==> src/rtl/ac_tone_gen.sv <==
// Dual-channel test-tone generator feeding the codec DAC sink: one L/R sample pair per request,
// both channels time-sharing a single waveform unit under a four-state sequencer.
module ac_tone_gen #(
    parameter int DATA_WDT  = 24,
    parameter int PHASE_WDT = 24
) (
    input  logic                    clk,
    input  logic                    reset,
    input  logic                    dacReq,
    input  logic                    cfgEn,
    input  logic [1:0]              cfgSrcL,
    input  logic [1:0]              cfgSrcR,
    input  logic [15:0]             cfgFrqL,
    input  logic [15:0]             cfgFrqR,
    input  logic                    clrOvr,
    output logic [2*DATA_WDT-1:0]   dacData,
    output logic                    dacValid,
    output logic                    busy,
    output logic                    ovr
);

    typedef enum logic [1:0] {
        IDLE   = 2'd0,
        LATCH  = 2'd1,
        WAVE_L = 2'd2,
        WAVE_R = 2'd3
    } state_t;

    localparam logic [1:0] SRC_OFF = 2'd0;
    localparam logic [1:0] SRC_SAW = 2'd1;
    localparam logic [1:0] SRC_SQR = 2'd2;

    state_t                      state_q, state_d;
    logic                        en_q, en_d;
    logic [1:0]                  src_l_q, src_l_d, src_r_q, src_r_d;
    logic [15:0]                 frq_l_q, frq_l_d, frq_r_q, frq_r_d;
    logic [PHASE_WDT-1:0]        phase_l_q, phase_l_d, phase_r_q, phase_r_d;
    logic signed [DATA_WDT-1:0]  samp_l_q, samp_l_d;
    logic [2*DATA_WDT-1:0]       data_q, data_d;
    logic                        valid_q, valid_d;
    logic                        ovr_q, ovr_d;

    logic [1:0]                  wave_src;
    logic [15:0]                 wave_u;
    logic signed [DATA_WDT-1:0]  wave_s;

    function automatic logic [15:0] wave_fn(input logic [1:0] src, input logic [15:0] u);
        logic [15:0] t;
        t = {u[14:0], 1'b0};
        if (u[15]) t = ~t;
        case (src)
            SRC_OFF: return 16'h0000;
            SRC_SAW: return u ^ 16'h8000;
            SRC_SQR: return u[15] ? 16'h8001 : 16'h7FFF;
            default: return t ^ 16'h8000;
        endcase
    endfunction

    // Left-justify the 16-bit waveform into the sample word, low bits zero.
    function automatic logic signed [DATA_WDT-1:0] justify(input logic [15:0] r);
        return signed'(DATA_WDT'(r) << (DATA_WDT - 16));
    endfunction

    always_comb begin
        wave_src = (state_q == WAVE_R) ? src_r_q : src_l_q;
        wave_u   = (state_q == WAVE_R) ? phase_r_q[PHASE_WDT-1 -: 16]
                                       : phase_l_q[PHASE_WDT-1 -: 16];
        wave_s   = en_q ? justify(wave_fn(wave_src, wave_u)) : '0;
    end

    always_comb begin
        state_d   = state_q;
        en_d      = en_q;
        src_l_d   = src_l_q;
        src_r_d   = src_r_q;
        frq_l_d   = frq_l_q;
        frq_r_d   = frq_r_q;
        phase_l_d = phase_l_q;
        phase_r_d = phase_r_q;
        samp_l_d  = samp_l_q;
        data_d    = data_q;
        valid_d   = 1'b0;

        case (state_q)
            IDLE: begin
                if (dacReq) state_d = LATCH;
            end
            LATCH: begin
                en_d    = cfgEn;
                src_l_d = cfgSrcL;
                src_r_d = cfgSrcR;
                frq_l_d = cfgFrqL;
                frq_r_d = cfgFrqR;
                state_d = WAVE_L;
            end
            WAVE_L: begin
                samp_l_d  = wave_s;
                phase_l_d = en_q ? phase_l_q + PHASE_WDT'(frq_l_q) : '0;
                state_d   = WAVE_R;
            end
            default: begin
                data_d    = {samp_l_q, wave_s};
                valid_d   = 1'b1;
                phase_r_d = en_q ? phase_r_q + PHASE_WDT'(frq_r_q) : '0;
                state_d   = IDLE;
            end
        endcase

        // A request arriving mid-sequence is dropped; setting beats clearing.
        ovr_d = ovr_q;
        if (dacReq && (state_q != IDLE)) ovr_d = 1'b1;
        else if (clrOvr)                 ovr_d = 1'b0;
    end

    always_ff @(posedge clk or negedge reset) begin
        if (!reset) begin
            state_q   <= IDLE;
            en_q      <= 1'b0;
            src_l_q   <= '0;
            src_r_q   <= '0;
            frq_l_q   <= '0;
            frq_r_q   <= '0;
            phase_l_q <= '0;
            phase_r_q <= '0;
            samp_l_q  <= '0;
            data_q    <= '0;
            valid_q   <= 1'b0;
            ovr_q     <= 1'b0;
        end else begin
            state_q   <= state_d;
            en_q      <= en_d;
            src_l_q   <= src_l_d;
            src_r_q   <= src_r_d;
            frq_l_q   <= frq_l_d;
            frq_r_q   <= frq_r_d;
            phase_l_q <= phase_l_d;
            phase_r_q <= phase_r_d;
            samp_l_q  <= samp_l_d;
            data_q    <= data_d;
            valid_q   <= valid_d;
            ovr_q     <= ovr_d;
        end
    end

    assign dacData  = data_q;
    assign dacValid = valid_q;
    assign busy     = (state_q != IDLE);
    assign ovr      = ovr_q;

endmodule

==> config.mk <==
export PLATFORM = ihp-sg13g2
export DESIGN_NAME = ac_tone_gen
export DESIGN_NICKNAME = d
export VERILOG_FILES = /design/src/rtl/ac_tone_gen.sv
export SDC_FILE = /design/constraint.sdc
export NUM_CORES = 1
export LEC_CHECK = 0
export BUFFER_PORTS_ARGS = -buffer_cell sg13g2_buf_2
export CAP_MARGIN = 20
export CELL_PAD_IN_SITES_DETAIL_PLACEMENT = 2
export CELL_PAD_IN_SITES_GLOBAL_PLACEMENT = 2
export CORE_ASPECT_RATIO = 1.2
export CORE_MARGIN = 24
export CORE_UTILIZATION = 37
export CTS_BUF_LIST = sg13g2_buf_4
export CTS_CLUSTER_DIAMETER = 100
export CTS_CLUSTER_SIZE = 6
export DETAILED_ROUTE_END_ITERATION = 10
export PLACE_DENSITY = 0.82
export SYNTH_ARGS = -nofsm -noshare
export SYNTH_HDL_FRONTEND = slang
export SYNTH_SLANG_ARGS = --single-unit
==> constraint.sdc <==
create_clock -name clk -period 1.99 [get_ports clk]
set_clock_uncertainty 0.1 [all_clocks]
set_input_delay 0.398 -clock clk [delete_from_list [all_inputs] [get_ports clk]]
set_output_delay 0.398 -clock clk [all_outputs]
set_load 0.02 [all_outputs]
-- After elaboration in Yosys (flattened, before gate mapping)
Index checks and enable logic that the tools add are counted.
- word-level logic and storage cells: 42
- register bits after elaboration: 161
- equality and inequality tests: 6
- bitwise logic cells: 3
- reductions and logical operators: 6
- add/sub/neg operators: 2
- multiplexer cells: 13
- operators by type and width (cell ; number):
    24-bit 2-to-1 mux ; 3
    24-bit by 16-bit adder with 24-bit output ; 2
    16-bit 2-to-1 mux ; 3
    16-bit one-hot mux with 3 select lines ; 1
    16-bit NOT ; 1
    2-bit == test, second input constant ; 3
    2-bit one-hot mux with 3 select lines ; 1
    2-bit by 1-bit == test with 1-bit output, second input constant ; 2
    2-bit logical NOT ; 2
    2-bit 2-to-1 mux ; 2
    2-bit nonzero test ; 2
    1-bit 2-to-1 mux ; 3
    3-bit OR reduction ; 1
    2-bit != test, second input constant ; 1
    1-bit NOT ; 2
    1-bit logical AND ; 1

-- Depth between registers and ports, before layout
Gate-level depths: netlist (run 1).
- depth in word-level cells: 7
- mapped depth: 14
- gate-level depth less buffers: 10

-- Least setup slack after synthesis (run 1)
Ideal clock, no wire load.
- path kind: register -> register
- start point: register phase_l_q[0]
- end point: register phase_l_q[16]
- arrival: 1.731 ns
- cell stages (with the launch flop): 12
- setup time: 0.128 ns
- path slack: 0.031 ns
- data required time: 1.762 ns
- cells stage by stage: dfrbpq_1 > buf_8 > nand3_1 > a221oi_1 > o21ai_1 > nor4_2 > nor4_1 > nor4_1 > nor4_1 > nor3_2 > mux2_2 > o21ai_1
- word-level cells in the longest chain between the ends: 2
- RTL lines (item ; RTL line ; RTL):
    from (decl) ; 37 ; logic [PHASE_WDT-1:0] phase_l_q, phase_l_d, phase_r_q, phase_r_d;
    from (signal assigned) ; 136 ; phase_l_q <= phase_l_d;
    24-bit by 16-bit adder with 24-bit output ; 98 ; phase_l_d = en_q ? phase_l_q + PHASE_WDT'(frq_l_q) : '0;
    24-bit 2-to-1 mux ; 98 ;
No other way between the ends.
A chain may end at the register's enable or synchronous reset.

-- Worst setup path in the final report (run 1)
- start point: register phase_l_q[0]
- end point: register phase_l_q[21]
Same word-level chain as after synthesis.

==> results by group, run 1 <==
Run status
  • Status: finished with violations
  • Failing checks: fanout limit, setup timing

GRT
  • First-pass GRT wire length: approximately 54 mm
  • Vias in the first global route: between 7000 and 8000
  • Gr usage total: ~7.4%
  • Grt ovf: 0
  • Antenna violations before repair: 0
  • Largest net degree at the start of global routing: 17

STA
  • Setup-failing EPs final: 11
  • F_max: about 480 MHz
  • Hold Vio Cnt, Final: 0
  • Sum Neg Setup Slack: -0.863 ns
  • Max-fanout violation count: 1
  • Worst Tran Pin Value: roughly 0.38 ns
  • Final period utilization: 106%
  • Final-report max-slew violation count: 0
  • Slew HR: a little over four fifths
  • Hold WS: roughly 0.062 ns
  • RSZ-0062 raised after global routing: yes
  • Slack of the critical path: -0.113 ns
  • Period minus WS final: 2.10 ns

Clock tree
  • CTS Buf Count: roughly 50
  • Max H-tree Level: 5
  • Max clock buf depth: 3
  • Clock latency on the worst-skew pair: approximately 0.40 ns
  • CTS clock-pin slew for the worst setup and hold paths: around 0.04 ns
  • Cts hold-fix bufs: 0
  • CTS tree: done
  • Clock sinks: roughly 140
  • Root Buffer: buf_4

Setup path
  • CP Class: reg2reg
  • Arrival time worst endpoint: 2.27 ns
  • CP max FO: 8
  • Critical Path End Type: register
  • FF-to-FF setup slack: -0.11 ns
  • Worst EP required: about 2.2 ns
  • Worst Setup Start Kind: register

Die
  • Die area: 62100 sq um
  • Tap cell count: 0
  • Die width: between 200 and 250 um
  • Io pins: just over 90
  • Die Ht: 268 um
  • # rows: 57
  • Initial Util: between 30% and 40%
  • CORE AREA: between 30000 and 40000 sq um

Routing
  • ANT nets after route: 0
  • Initial DRT Pass Iterations: 5
  • Wire length per cell: 30.5 um
  • # DRC: 0
  • Metal4 wire length: between 700 and 800 um
  • Metal2 WL: 20.9 mm
  • DR vias: around 7200
  • Routed wire length: around 35 mm
  • DRT iter0 DRCs: around 370
  • Via density: slightly above 6
  • Wire length on Metal3: roughly 14 mm

Synth
  • Count of cell types in the netlist: 36
  • Cell area after synthesis: around 15000 sq um
  • Syn_area_per_cell: around 16 sq um
  • YS warnings: 1
  • Synth Register Bits: between 100 and 150
  • Synth Instances: between 900 and 1000
  • Register area share after synthesis: approximately 45%

Worst hold path
  • Worst min-delay path class: in2reg

Placed design
  • Post-DP HPWL: about 27 mm
  • PortBufs: 75
  • GP Congestion: slightly below 0.5

Layout
  • Share of layout cells above drive strength 1: between 15 and 20%
  • Inserted Diodes: 0
  • # nets final: ~1200
  • Synthesis-to-layout area growth: 14.6%

Power
  • Peak supply drop: roughly 11 mV
  • Leakage: about 1.5 uW
  • PwrDens: slightly below 800 nW/um^2
  • Design Power: roughly 14000 uW

Run
  • Maxcap violations: 0
Yosys cell counts, drive strengths merged:
master / n / area (sq um)
tielo: 1 / 7.26
a21o: 39 / 503
xor2: 10 / 145
a21oi: 38 / 345
inv: 53 / 292
a221oi: 8 / 116
o21ai: 98 / 889
nand3: 36 / 327
nor3: 34 / 316
or3: 4 / 50.8
xnor2: 18 / 261
buf: 101 / 951
nor2b: 5 / 45.4
dfrbpq: 137 / 6710
nand2b: 10 / 90.7
and3: 7 / 88.9
nand4: 6 / 65.3
nor4: 13 / 152
or2: 19 / 176
a22oi: 34 / 369
nor2: 49 / 356
mux2: 93 / 1690
nand2: 83 / 602
mux4: 1 / 38.1
nand3b: 7 / 88.9
and4: 1 / 16.3
and2: 30 / 272
what timing repair did:
item / in CTS / in global routing
setup endpoints to repair: 20 / 46
pin swaps: 24 / 44
setup buffers: 10 / 16
gates resized for setup: 19 / 31
hold endpoints to repair: 0 / 0
worst max-delay path: stages (launching register included):
cell and delay, ns:
dfrbpq_2 0.20, nand3_1 0.13, a221oi_1 0.19, buf_2 0.12, o21ai_1 0.09, nor4_2 0.20, nor4_2 0.09, nor4_2 0.22
nor4_2 0.11, nor3_2 0.19, buf_8 0.13, a21o_2 0.10, nand3_1 0.08
cells in the final DEF, fill, tap and decap left out, drive strengths merged:
| cell | Yosys | routed |
|---|---|---|
| a221oi | 8 | 8 |
| xor2 | 10 | 10 |
| and2 | 30 | 30 |
| mux2 | 93 | 93 |
| mux4 | 1 | 1 |
| nand2 | 83 | 83 |
| nand4 | 6 | 6 |
| nor2b | 5 | 5 |
| a22oi | 34 | 34 |
| inv | 53 | 62 |
| a21o | 39 | 39 |
| or3 | 4 | 4 |
| a21oi | 38 | 38 |
| or2 | 19 | 19 |
| o21ai | 98 | 98 |
| nor4 | 13 | 13 |
| nor3 | 34 | 34 |
| and4 | 1 | 1 |
| xnor2 | 18 | 18 |
| and3 | 7 | 7 |
| nand3b | 7 | 7 |
| dfrbpq | 137 | 137 |
| nand2b | 10 | 10 |
| nor2 | 49 | 49 |
| tielo | 1 | 16 |
| nand3 | 36 | 36 |
| buf | 101 | 298 |
area by class of cell:
| cell class | count | area (sq um) |
|---|---|---|
| Sequential cell | 137 | 6730 |
| Multi-Input combinational cell | 643 | 7200 |
| Clock buffer | 49 | 711 |
| Fill cell | 2640 | 22400 |
| Clock inverter | 9 | 49.0 |
| Inverter | 53 | 292 |
| Timing Repair Buffer | 249 | 2060 |
| Tie cell | 16 | 116 |
cell families (layout without fill, tap and decap cells):
logic type	Yosys count	count (layout)	share of synthesized area, %
XOR/XNOR	28	28	2.72
buffers and inverters	154	360	8.30
flip-flops	137	137	44.8
other	1	16	0.0485
multiplexers	94	94	11.6
AO/OA/AOI/OAI	217	217	14.8
AND/OR/NAND/NOR	304	304	17.7
stage by stage:
stage          setup slack, ns  std cells  area (sq um)  util (%)
3_3_place_gp           -0.0427       1076         16000      40.4
6_report                -0.113       1156         17200      43.4
2_1_floorplan           0.0312        950         15100         -
3_5_place_dp            -0.176       1076         16000      40.4
5_1_grt                 -0.251       1156         17200      43.4
4_1_cts                -0.0670       1143         16900      42.8
worst paths after layout:
check                             start       endpoint  cells after the start
max                        phase_l_q[0]  phase_l_q[21]                     12
min reg2reg                  dacData[8]     dacData[8]                      2
min in group asynchronous         reset   samp_l_q[15]                      2
max in group asynchronous         reset     src_l_q[0]                      3
min                          cfgFrqL[5]     frq_l_q[5]                      3
max reg2reg                phase_l_q[0]  phase_l_q[21]                     12
report_power, final:
group          switching [uW]  total (uW)  internal (uW)
registers                 717        6060           5340
clock network             769        1680            911
logic                    3210        5890           2670
sequential cells by signal (all words and copies together), names as in the netlist:
register	flops
dacData	32
phase_l_q	24
phase_r_q	24
frq_l_q	16
frq_r_q	16
samp_l_q	16
src_l_q	2
src_r_q	2
state_q	2
dacValid	1
en_q	1
ovr	1
per-layer routing:
layer   vias up  global-route usage [%]  share of wire (%)
Metal5        -                       0                  0
Metal4        0                  0.0209                2.0
Metal3      111                    10.4                 39
Metal2     3357                    20.2                 59
Metal1     3731                       -                  -
Power figures use the tool's default switching activity.
==> run 2, diff against run 1 <==
Settings changed: ABC_AREA from default to 1, CORE_UTILIZATION 37 to 38, PLACE_DENSITY 0.82 to 0.85.
Clock period 1.99 ns to 2.4 ns, I/O delays scaled along.
==> results by group, run 2 <==
Run status
  • Failing checks: fanout limit (was fanout limit, setup timing)
  • Status: finished with violations (unchanged)

Placed design
  • Pre-CTS setup slack: 0.276 ns (was -0.176 ns)
  • PortBufs: 75 (unchanged)
  • GP Congestion: 0.503 (was 0.497)
  • Dpl cells: 1055 (was 1076)
  • Post-DP HPWL: 23.5 mm (was 26.9 mm)

Routing
  • # DRC: 0 (unchanged)
  • ANT nets after route: 0 (unchanged)
  • Routed wire length: 29.7 mm (was 35.2 mm)
  • Wire length per cell: 26.5 um (was 30.5 um)
  • Initial DRT Pass Iterations: 4 (was 5)
  • DR vias: 6383 (was 7199)
  • Via density: 5.71 (was 6.23)
  • DRT iter0 DRCs: 225 (was 367)

Synth
  • YS warnings: 1 (unchanged)
  • Synth Instances: 941 (was 935)
  • Cell area after synthesis: 13400 sq um (was 15000 sq um)
  • Top FF cell, synth: dfrbpq_1 (unchanged)
  • Most common cell in the netlist: nand2_1 (was dfrbpq_1)
  • Ranking of synthesized cells by area: dfrbpq_1, nand2_1, o21ai_1 (was dfrbpq_1, mux2_1, o21ai_1)
  • Synth area leader: dfrbpq_1 (unchanged)
  • Synth Register Bits: 137 (unchanged)
  • Register area share after synthesis: 50.1% (was 44.8%)
  • Synth top area share: 50.1% (was 44.8%)
  • Count of cell types in the netlist: 28 (was 36)
  • Syn_area_per_cell: 14.2 sq um (was 16.0 sq um)
  • Most frequent cells after synthesis: nand2_1, dfrbpq_1, inv_1 (was dfrbpq_1, o21ai_1, mux2_1)

Layout
  • Highest-count cells in the layout ignoring fill and taps: nand2_1, dfrbpq_1, inv_1 (was buf_1, dfrbpq_1, o21ai_1)
  • Seq. cell area: 6710 sq um (was 6730 sq um)
  • # nets final: 1152 (was 1190)
  • Most common cell after layout, fill and taps aside: nand2_1 (was buf_1)
  • Synthesis-to-layout area growth: 13.1% (was 14.6%)
  • Share of layout cells above drive strength 1: 14.8% (was 17.2%)
  • Filler instances: 2366 (was 2640)
  • Fin cells: 1118 (was 1156)
  • Largest register FFs: 32 (unchanged)
  • Area of the multi-input gates: 5590 sq um (was 7200 sq um)
  • Inserted Diodes: 0 (unchanged)

STA
  • Setup-failing EPs final: 0 (was 11)
  • Period minus WS final: 2.13 ns (was 2.10 ns)
  • Worst Tran Pin Value: 0.327 ns (was 0.384 ns)
  • Hold Vio Cnt, Final: 0 (unchanged)
  • Slew HR: 87.0% (was 84.7%)
  • Final-report max-slew violation count: 0 (unchanged)
  • Sum Neg Setup Slack: 0 ns (was -0.863 ns)
  • F_max: 469 MHz (was 476 MHz)
  • RSZ-0062 raised after global routing: no (was yes)
  • Final period utilization: 88.8% (was 106%)
  • Max-fanout violation count: 1 (unchanged)
  • Slack of the critical path: 0.268 ns (was -0.113 ns)

Setup path
  • Crit. Startpoint: frq_l_q[0] (was phase_l_q[0])
  • Arrival time worst endpoint: 2.29 ns (was 2.27 ns)
  • Worst flop-to-flop path endpoint: phase_l_q[15] (was phase_l_q[21])
  • Critical Path End Type: register (unchanged)
  • Reg-to-reg startpoint: frq_l_q[0] (was phase_l_q[0])
  • R2R depth: 22 (was 12)
  • Worst EP required: 2.56 ns (was 2.16 ns)
  • FF-to-FF setup slack: 0.27 ns (was -0.11 ns)
  • CP max FO: 4 (was 8)
  • CP Class: reg2reg (unchanged)
  • Worst Setup Start Kind: register (unchanged)

Clock tree
  • Max H-tree Level: 5 (unchanged)
  • Clock latency on the worst-skew pair: 0.39 ns (was 0.40 ns)
  • CTS clock-pin slew for the worst setup and hold paths: 0.04 ns (about the same)
  • Cts hold-fix bufs: 0 (unchanged)
  • Max clock buf depth: 3 (unchanged)
  • Clock sinks: 137 (unchanged)
  • CTS Buf Count: 49 (unchanged)
  • Root Buffer: buf_4 (unchanged)
  • CTS tree: done (unchanged)
  • Post_cts resized: 0 (was 19)

Die
  • Io pins: 92 (unchanged)
  • Die Ht: 254 um (was 268 um)
  • Tap cell count: 0 (unchanged)
  • CORE AREA: 34300 sq um (was 39500 sq um)
  • # rows: 53 (was 57)
  • Die width: 219 um (was 232 um)
  • Die area: 55700 sq um (was 62100 sq um)
  • Initial Util: 39.0% (was 37.9%)

Worst hold path
  • Worst hold path startpoint: clrOvr (was cfgFrqL[5])
  • Worst min-delay path class: in2reg (unchanged)
  • Hold Path Sink: ovr (was frq_l_q[5])
  • WHS Path Cells: 2 (was 3)

GRT
  • Grt ovf: 0 (unchanged)
  • First-pass GRT wire length: 47.0 mm (was 54.3 mm)
  • Largest net degree at the start of global routing: 17 (unchanged)
  • Antenna violations before repair: 0 (unchanged)
  • Gr usage total: 7.21% (was 7.38%)
  • Vias in the first global route: 7078 (was 7720)

Power
  • Leakage: 1.23 uW (was 1.45 uW)
  • Peak supply drop: 13.6 mV (was 10.9 mV)
  • PwrDens: 661 nW/um^2 (was 794 nW/um^2)

Run
  • Maxcap violations: 0 (unchanged)
run 2: worst max path at each step:
stage / cells after the start / slack [ns] / end
3_3_place_gp: 23 / 0.40 / phase_l_q[23]
5_1_grt: 24 / 0.004 / phase_r_q[22]
2_1_floorplan: 23 / 0.58 / phase_l_q[23]
6_report: 22 / 0.27 / phase_l_q[15]
4_1_cts: 24 / 0.23 / phase_r_q[22]
3_5_place_dp: 23 / 0.28 / phase_r_q[22]
run 2: area by class of cell:
type | count | share of cell area (%)
sequential | 137 | 44.3
multi-input combinational | 625 | 36.9
timing repair buffer | 155 | 8.46
clock buffer | 49 | 4.69
inverter | 127 | 4.57
tie | 16 | 0.766
clock inverter | 9 | 0.323
run 2: kinds of logic (layout without fill, tap and decap cells):
logic type	count (synthesis)	after routing	synth area share, %
buf+inv	178	340	8.10
xor+xnor	15	15	1.63
flops	137	137	50.1
compound gates	159	159	11.0
other cells	1	16	0.0542
simple gates	422	422	25.2
mux	29	29	3.94
run 2: worst max-delay path: stages, from the launching register on:
cell and delay, ns:
dfrbpq_1 0.21, nand2_2 0.08, o21ai_1 0.16, nand2_2 0.08, nand2_2 0.05, nand2_2 0.06
nand2_2 0.05, nand2_2 0.08, nand2_2 0.05, nand3_1 0.14, o21ai_1 0.09, nand2_1 0.10
nand2_2 0.05, nand3_1 0.13, nand2_2 0.06, nand3_1 0.11, nand2_1 0.07, nand2_2 0.06
nand2_1 0.04, nand2_1 0.06, nand2_1 0.04, nand2_1 0.06, o21ai_1 0.09
run 2: metrics by stage:
stage / area [sq um] / total power [uW] / utilization [%] / hold WS [ns]
floorplan: 13500 / 7470 / - / 0.162
finish: 15200 / 10000 / 44.2 / 0.145
detailed placement: 14400 / 8730 / 41.8 / 0.181
global route: 15200 / 10800 / 44.2 / 0.103
CTS: 15100 / 10100 / 44.0 / 0.120
global placement: 14400 / 8540 / 41.8 / 0.173
run 2: where the power goes:
group	switching (uW)	internal, uW
registers	386	4370
logic	2470	1440
clock network	599	755
run 2: repair_timing:
action	4_1_cts	5_1_grt
endpoints found under the setup margin	0	3
setup buffers	0	5
hold endpoints to repair	0	0
run 2: per-layer routing:
metal | GRT usage (%) | routed length [um] | vias to the layer above
Metal4 | 0.0626 | 386 | 0
Metal3 | 10.6 | 11900 | 44
Metal1 | - | - | 3412
Metal2 | 19.0 | 17400 | 2927
Metal5 | 0 | 0 | -
==> run 3, diff against run 2 <==
Settings changed: BUFFER_PORTS_ARGS -buffer_cell sg13g2_buf_2 to -buffer_cell sg13g2_buf_1.
==> results by group, run 3 (synthesis results as in run 2) <==
STA
  • Worst Tran Pin Value: 0.422 ns (was 0.327 ns)
  • Period minus WS final: 2.18 ns (was 2.13 ns)
  • RSZ-0062 raised after global routing: no (unchanged)
  • Slack of the critical path: 0.225 ns (was 0.268 ns)
  • Max-fanout violation count: 1 (unchanged)
  • Slew HR: 83.2% (was 87.0%)
  • Hold WS: 0.128 ns (was 0.145 ns)
  • Setup-failing EPs final: 0 (unchanged)
  • F_max: 460 MHz (was 469 MHz)
  • Hold Vio Cnt, Final: 0 (unchanged)
  • Sum Neg Setup Slack: 0 ns (unchanged)
  • Final period utilization: 90.6% (was 88.8%)
  • Final-report max-slew violation count: 0 (unchanged)

Routing
  • Metal4 wire length: 277 um (was 386 um)
  • Wire length per cell: 26.7 um (was 26.5 um)
  • Metal2 WL: 17.9 mm (was 17.4 mm)
  • Wire length on Metal3: 11.5 mm (was 11.9 mm)
  • DRT iter0 DRCs: 218 (was 225)
  • Top layer in use: Metal4 (unchanged)
  • DR vias: 6308 (was 6383)
  • Via density: 5.66 (was 5.71)
  • Routed wire length: 29.8 mm (was 29.7 mm)
  • Initial DRT Pass Iterations: 4 (unchanged)
  • # DRC: 0 (unchanged)
  • ANT nets after route: 0 (unchanged)

Layout
  • Highest-count cells in the layout ignoring fill and taps: nand2_1, buf_1, dfrbpq_1 (was nand2_1, dfrbpq_1, inv_1)
  • Synthesis-to-layout area growth: 11.8% (was 13.1%)
  • # nets final: 1148 (was 1152)
  • Inserted Diodes: 0 (unchanged)
  • Largest register FFs: 32 (unchanged)
  • Most common cell after layout, fill and taps aside: nand2_1 (unchanged)
  • Filler instances: 2383 (was 2366)
  • Share of layout cells above drive strength 1: 8.26% (was 14.8%)

Power
  • Peak supply drop: 9.78 mV (was 13.6 mV)
  • Design Power: 9980 uW (was 10000 uW)
  • Leakage: 1.24 uW (was 1.23 uW)
  • PwrDens: 666 nW/um^2 (was 661 nW/um^2)

Placed design
  • GP Congestion: 0.502 (was 0.503)
  • Post-DP HPWL: 23.2 mm (was 23.5 mm)
  • Pre-CTS setup slack: 0.281 ns (was 0.276 ns)
  • PortBufs: 75 (unchanged)

Die
  • Io pins: 92 (unchanged)
  • Die Ht: 254 um (unchanged)
  • Initial Util: 39.0% (unchanged)
  • Tap cell count: 0 (unchanged)
  • CORE AREA: 34300 sq um (unchanged)
  • # rows: 53 (unchanged)
  • Die width: 219 um (unchanged)
  • Die area: 55700 sq um (unchanged)

Clock tree
  • Max clock buf depth: 3 (unchanged)
  • Root Buffer: buf_4 (unchanged)
  • Clock latency on the worst-skew pair: 0.40 ns (was 0.39 ns)
  • CTS clock-pin slew for the worst setup and hold paths: 0.04 ns (about the same)
  • CTS tree: done (unchanged)
  • CTS Buf Count: 49 (unchanged)
  • Clock sinks: 137 (unchanged)
  • Post_cts resized: 0 (unchanged)
  • Cts hold-fix bufs: 0 (unchanged)
  • Max H-tree Level: 5 (unchanged)
  • Post-CTS Setup Inserts: 0 (unchanged)

Setup path
  • Arrival time worst endpoint: 2.34 ns (was 2.29 ns)
  • Worst Setup Start Kind: register (unchanged)
  • CP Class: reg2reg (unchanged)
  • Worst EP required: 2.57 ns (was 2.56 ns)
  • CP max FO: 5 (was 4)
  • Critical Path End Type: register (unchanged)

GRT
  • First-pass GRT wire length: 47.6 mm (was 47.0 mm)
  • Largest net degree at the start of global routing: 17 (unchanged)
  • Grt ovf: 0 (unchanged)
  • Gr usage total: 7.37% (was 7.21%)
  • Antenna violations before repair: 0 (unchanged)
  • Vias in the first global route: 7069 (was 7078)

Run
  • Maxcap violations: 0 (unchanged)

Run status
  • Status: finished with violations (unchanged)
  • Failing checks: fanout limit (unchanged)

Worst hold path
  • Worst min-delay path class: in2reg (unchanged)
run 3: per-layer routing:
metal | track usage (%) | vias up
Metal1 | - | 3394
Metal2 | 20.1 | 2876
Metal3 | 10.3 | 38
Metal4 | 0.0391 | 0
Metal5 | 0 | -
run 3: final timing paths:
kind / start / end / slack [ns] / cells after the start
min in group asynchronous: reset / dacData[19] / 0.57 / 2
hold reg to reg: dacData[43] / dacData[43] / 0.19 / 2
setup / recovery: frq_l_q[0] / phase_l_q[23] / 0.22 / 23
hold / removal: clrOvr / ovr / 0.13 / 2
max in group asynchronous: reset / dacData[39] / 1.20 / 4
setup reg to reg: frq_l_q[0] / phase_l_q[23] / 0.22 / 23
run 3: area by class of cell:
type / instances / area [sq um] / area share (%)
inverter: 127 / 693 / 4.63
sequential: 137 / 6710 / 44.8
multi-input combinational: 625 / 5590 / 37.3
clock buffer: 49 / 711 / 4.75
timing repair buffer: 151 / 1110 / 7.41
tie: 16 / 116 / 0.775
clock inverter: 9 / 49.0 / 0.327
run 3: where the power goes:
part	switching (uW)	internal, uW
clock	612	755
combinational	2480	1380
sequential	376	4370
total	3470	6510
run 3: worst max-delay path: stages (launching register included):
cell and delay, ns:
dfrbpq_1 0.21, nand2_2 0.08, o21ai_1 0.16, nand2_2 0.08, nand2_2 0.05, nand2_2 0.06, nand2_2 0.05, nand2_2 0.07
nand2_2 0.05, nand3_1 0.14, nand2_2 0.06, nand3_1 0.10, nand2_2 0.07, nand2_2 0.05, nand2_2 0.05, nand2_2 0.05
nand2_2 0.05, nand2_2 0.06, nand2_2 0.06, nand3_1 0.14, inv_2 0.06, nand3_1 0.07, nand2_1 0.07, nor2b_1 0.11
run 3: through the flow:
step / cell area, sq um / cells / utilization (%)
global placement: 14200 / 1056 / 41.4
CTS: 15000 / 1114 / 43.6
floorplan: 13500 / 956 / -
detailed placement: 14200 / 1056 / 41.4
global route: 15000 / 1114 / 43.6
finish: 15000 / 1114 / 43.6
